$ cat src/rtl/uart_rx_deserializer.sv
// uart_rx_deserializer: 8-bit UART receiver with optional parity, one stop bit and framing/parity error strobes
module uart_rx_deserializer #(
  parameter int CLK_PER_BIT       = 5208,
  parameter int CLK_COUNTER_WIDTH = $clog2(CLK_PER_BIT),
  parameter int PARITY_EN         = 0,
  parameter int PARITY_ODD        = 0
) (
  input  logic       clk,
  input  logic       rst,
  input  logic       rx_in,
  output logic [7:0] p_data,
  output logic       data_valid,
  output logic       parity_err,
  output logic       framing_err,
  output logic       busy
);
  typedef enum logic [2:0] {IDLE, START, DATA, PARITY, STOP, WAIT_HIGH} state_t;
  localparam logic [CLK_COUNTER_WIDTH-1:0] LAST  = CLK_COUNTER_WIDTH'(CLK_PER_BIT - 1);
  localparam logic [CLK_COUNTER_WIDTH-1:0] HLAST = CLK_COUNTER_WIDTH'(CLK_PER_BIT / 2 - 1);
  state_t state, state_n;
  logic [CLK_COUNTER_WIDTH-1:0] cnt, cnt_n;
  logic [2:0] bit_idx, bit_idx_n;
  logic [7:0] shift_reg, shift_n, p_data_n;
  logic [1:0] sync;
  logic par_bit, par_n, dv_n, pe_n, fe_n, rx_s, tick, half;
  assign rx_s = sync[1];
  assign busy = state != IDLE;
  assign tick = cnt == LAST;
  assign half = cnt == HLAST;
  always_ff @(posedge clk or negedge rst) begin
    if (!rst) begin
      sync        <= 2'b11;
      state       <= IDLE;
      cnt         <= '0;
      bit_idx     <= '0;
      shift_reg   <= '0;
      par_bit     <= 1'b0;
      p_data      <= '0;
      data_valid  <= 1'b0;
      parity_err  <= 1'b0;
      framing_err <= 1'b0;
    end else begin
      sync        <= {sync[0], rx_in};
      state       <= state_n;
      cnt         <= cnt_n;
      bit_idx     <= bit_idx_n;
      shift_reg   <= shift_n;
      par_bit     <= par_n;
      p_data      <= p_data_n;
      data_valid  <= dv_n;
      parity_err  <= pe_n;
      framing_err <= fe_n;
    end
  end
  always_comb begin
    state_n   = state;
    cnt_n     = cnt + CLK_COUNTER_WIDTH'(1);
    bit_idx_n = bit_idx;
    shift_n   = shift_reg;
    par_n     = par_bit;
    p_data_n  = p_data;
    dv_n      = 1'b0;
    pe_n      = 1'b0;
    fe_n      = 1'b0;
    case (state)
      IDLE: begin
        cnt_n = '0;
        if (!rx_s) state_n = START;
      end
      START: if (half) begin
        cnt_n     = '0;
        bit_idx_n = '0;
        state_n   = rx_s ? IDLE : DATA;
      end
      DATA: if (tick) begin
        cnt_n            = '0;
        shift_n[bit_idx] = rx_s;
        bit_idx_n        = bit_idx + 3'd1;
        if (bit_idx == 3'd7) state_n = (PARITY_EN != 0) ? PARITY : STOP;
      end
      PARITY: if (tick) begin
        cnt_n   = '0;
        par_n   = rx_s;
        state_n = STOP;
      end
      STOP: if (tick) begin
        cnt_n = '0;
        if (rx_s) begin
          p_data_n = shift_reg;
          dv_n     = 1'b1;
          pe_n     = (PARITY_EN != 0) && (^shift_reg ^ par_bit ^ (PARITY_ODD != 0));
          state_n  = IDLE;
        end else begin
          fe_n    = 1'b1;
          state_n = WAIT_HIGH;
        end
      end
      WAIT_HIGH: begin
        cnt_n = '0;
        if (rx_s) state_n = IDLE;
      end
      default: state_n = IDLE;
    endcase
  end
endmodule

$ cat config.mk
export PLATFORM = asap7
export DESIGN_NAME = uart_rx_deserializer
export DESIGN_NICKNAME = d
export VERILOG_FILES = /design/src/rtl/uart_rx_deserializer.sv
export SDC_FILE = /design/constraint.sdc
export NUM_CORES = 1
export LEC_CHECK = 0
export ABC_CLOCK_PERIOD_IN_PS = 888
export BUFFER_PORTS_ARGS = -buffer_cell BUFx4_ASAP7_75t_R
export CORE_MARGIN = 0.5
export CORE_UTILIZATION = 64
export CORNER = TC
export CTS_CLUSTER_SIZE = 28
export DETAILED_ROUTE_END_ITERATION = 8
export HOLD_SLACK_MARGIN = 15.0
export PLACE_DENSITY = 0.92
export SYNTH_ARGS = -nofsm -noshare
export SYNTH_HDL_FRONTEND = slang
export SYNTH_SLANG_ARGS = --single-unit
$ cat constraint.sdc
# times in ps, capacitances in fF
create_clock -name clk -period 888 [get_ports clk]
set_input_delay 133.2 -clock clk [delete_from_list [all_inputs] [get_ports clk]]
set_output_delay 133.2 -clock clk [all_outputs]
set_load 2 [all_outputs]
==> impl_metrics.json <==
{
  "synth-adder-area-share_pct": 0,
  "tightest_slew_ps": 140,
  "critPathTopFamily": "simple AND/OR/NAND/NOR gates",
  "vias": 1973,
  "synth-simple-area-share_pct": 30.6,
  "vias_per_cell": 6.47,
  "synth_cell_type_count": 24,
  "die_x_um": 7.79,
  "ioPinCount": 15,
  "initial_core_util_pct": 67.9,
  "grt_start_max_net_pins": 40,
  "ctsResizeCount": 0,
  "cts_setup_buffers": 0,
  "cts_tree": "built",
  "power_uw": 61.1,
  "cts_hold_buf": 0,
  "yosys_warnings": 1,
  "place_ws_ps": 533,
  "endpoint_kind": "flip-flop",
  "largest_reg_flops": 13,
  "netlist.top_cell.by_area": "DFFASRHQNx1",
  "fin_crit_sh_pct": 40.8,
  "clk-insertion-delay-late_ps": 55,
  "h-tree-depth": 2,
  "fin_crit_ps": 362,
  "syn-cell-area_um2": 29.5,
  "internal-power_uw": 40.7,
  "root_buffer": "BUFx2",
  "rows": 24,
  "vdd_drop_max_mv": 0.613,
  "drive_gt1_share_pct": 21.8,
  "crit_path_start_kind": "flip-flop",
  "dr.first_iter.drc_count": 33,
  "wirelength_um": 449,
  "critPathSlowestCell": "DFFASRHQNx1",
  "antenna_left": 0,
  "tns_ps": 0,
  "cts_num_sinks": 39,
  "gp_congestion": 0.501,
  "fin_nets": 259,
  "synth_area_per_cell_um2": 0.142,
  "core_area_um2": 43.4,
  "dr.pass1.iters": 2,
  "areaGrowthSynthToFinish_pct": 14.7,
  "cts_buffers": 5,
  "postSynthCellCount": 208,
  "die_area_um2": 60.6,
  "grt_pass1_vias": 1798,
  "ys_seq_elements": 39,
  "max_stage_delay_ps": 85,
  "synth_area_leaders": "DFFASRHQNx1 (50%), NAND2x1 (7.1%), AND3x1 (6.2%)",
  "grt.total_usage_pct": 9.94,
  "outcome": "finished, final reports clean",
  "synth_xor_area_share_pct": 1.14,
  "synth-compound-area-share_pct": 11.2,
  "p_sw_share_pct": 33.4,
  "antennaDiodeCount": 0,
  "critPathBufInv": 0,
  "grt-ovfl-total": 0,
  "hold_viol": 0,
  "drt-wirelength-per-cell_um": 1.47,
  "rsz0062_at_grt": "false",
  "max_freq_mhz": 2760,
  "seq_power_share_pct": 48.9,
  "p_clk_share_pct": 46.7,
  "min_path_type": "flip-flop to flip-flop",
  "clk_pin_slew_worst_paths_ps": 39,
  "drv_cap": 0,
  "slew_viol_final": 0,
  "slew_headroom_pct": 56.2,
  "power.switching_uw": 20.4,
  "ff2ff_setup_slack_ps": 526,
  "remaining_drc_errors": 0,
  "synth-seq-area-share_pct": 50.2,
  "leakage_uw": 0.0262,
  "synth_comb_area_leader": "simple AND/OR/NAND/NOR gates",
  "synth_top_area_share_pct": 50.2,
  "die_h_um": 7.79,
  "layout_setup_ws_ps": 526,
  "worstSetupPathType": "flip-flop to flip-flop",
  "clock_skew_ps": 6.29,
  "dp_hpwl_um": 323,
  "power_density_nw_per_um2": 1810,
  "worstPathRequired_ps": 925,
  "comb_power_share_pct": 4.5,
  "setup_viol": 0,
  "grt_pass1_wl_um": 747,
  "clockBufferDepth": 2,
  "crit_chain": "OR3x1, OR5x1, NOR2x1, AND3x1, OA21x2",
  "io_buffers": 13,
  "crit_path_max_fanout": 16,
  "arrival_ps": 399
}
## layer usage
metal  track usage (%)  vias up  routed length (um)
M5                3.71        0                  10
M4                2.34       14                  37
M6                   0        0                   0
M3                21.4      103                 243
M2                21.1     1110                 157
M1                   -      746                   -
M7                   0        -                   0
## worst paths after layout
check | from | cells past startpoint | to
max in group asynchronous | rst | 1 | sync[0]
worst max register to register | cnt[0] | 5 | p_data[3]
worst max-delay path | cnt[0] | 5 | p_data[3]
min in group asynchronous | rst | 1 | shift_reg[5]
worst min register to register | sync[0] | 1 | sync[1]
worst min-delay path | sync[0] | 1 | sync[1]
## power by group through the flow
| stage | sequential (uW) | combinational (uW) | clock, uW |
|---|---|---|---|
| after floorplan | 31.0 | 1.58 | 0 |
| after global placement | 31.0 | 2.66 | 0 |
| after detailed placement | 31.0 | 2.67 | 0 |
| after CTS | 29.8 | 2.67 | 28.8 |
| after global routing | 29.8 | 2.97 | 30.2 |
| final | 29.8 | 2.74 | 28.5 |
## stage by stage
stage                     util, %  std cells  instance area (um^2)  hold WS [ps]
after floorplan                 -        246                  31.1          46.6
after global placement       76.2        297                  33.1          47.1
after CTS                    77.9        305                  33.8          44.4
final                        77.9        305                  33.8          44.7
after global routing         77.9        305                  33.8          46.5
after detailed placement     76.2        297                  33.1          47.1
## synthesized netlist by cell type (all sizes together)
| master | instances |
|---|---|
| AND4 | 1 |
| XNOR2 | 1 |
| AND2 | 13 |
| TIEHI | 1 |
| OR2 | 8 |
| AND5 | 2 |
| NOR2 | 4 |
| AOI22 | 3 |
| OR5 | 8 |
| DFFASRHQN | 39 |
| AND3 | 21 |
| NAND2 | 24 |
| AOI21 | 2 |
| OA22 | 1 |
| XOR2 | 1 |
| OA21 | 12 |
| OR4 | 3 |
| AO21 | 1 |
| OAI21 | 10 |
| OR3 | 15 |
| BUF | 10 |
| INV | 27 |
| TIELO | 1 |
## final cells by class
type | count | area, um^2
Inverter | 27 | 1.18
Tie cell | 40 | 1.75
Clock inverter | 2 | 0.190
Sequential cell | 39 | 14.8
Timing Repair Buffer | 13 | 1.33
Multi-Input combinational cell | 130 | 12.6
Fill cell | 214 | 9.58
Clock buffer | 6 | 0.539
Tap cell | 48 | 1.40
## logic make-up (layout without fill, tap and decap cells)
family,after synthesis,count (layout)
other cells,2,40
compound gates,29,29
buf+inv,37,48
flops,39,39
simple gates,99,99
xor+xnor,2,2
## layout by cell type, fill, tap and decap left out
| master | n |
|---|---|
| DFFASRHQNx1 | 39 |
| TIEHIx1 | 39 |
| INVx1 | 27 |
| NAND2x1 | 24 |
| AND3x1 | 21 |
| OR3x1 | 15 |
| AND2x2 | 13 |
| BUFx4 | 13 |
| OA21x2 | 12 |
| OAI21x1 | 10 |
| OR5x1 | 8 |
| OR2x2 | 8 |
| BUFx2 | 5 |
| NOR2x1 | 4 |
| OR4x1 | 3 |
| AOI22x1 | 3 |
| AOI21x1 | 2 |
| AND5x1 | 2 |
| OA22x2 | 1 |
| XOR2x2 | 1 |
| XNOR2x1 | 1 |
| AO21x1 | 1 |
| AND4x1 | 1 |
| TIELOx1 | 1 |
| BUFx8 | 1 |
| INVx4 | 1 |
| INVx5 | 1 |
Note: power is estimated with default switching activity, not from simulation.
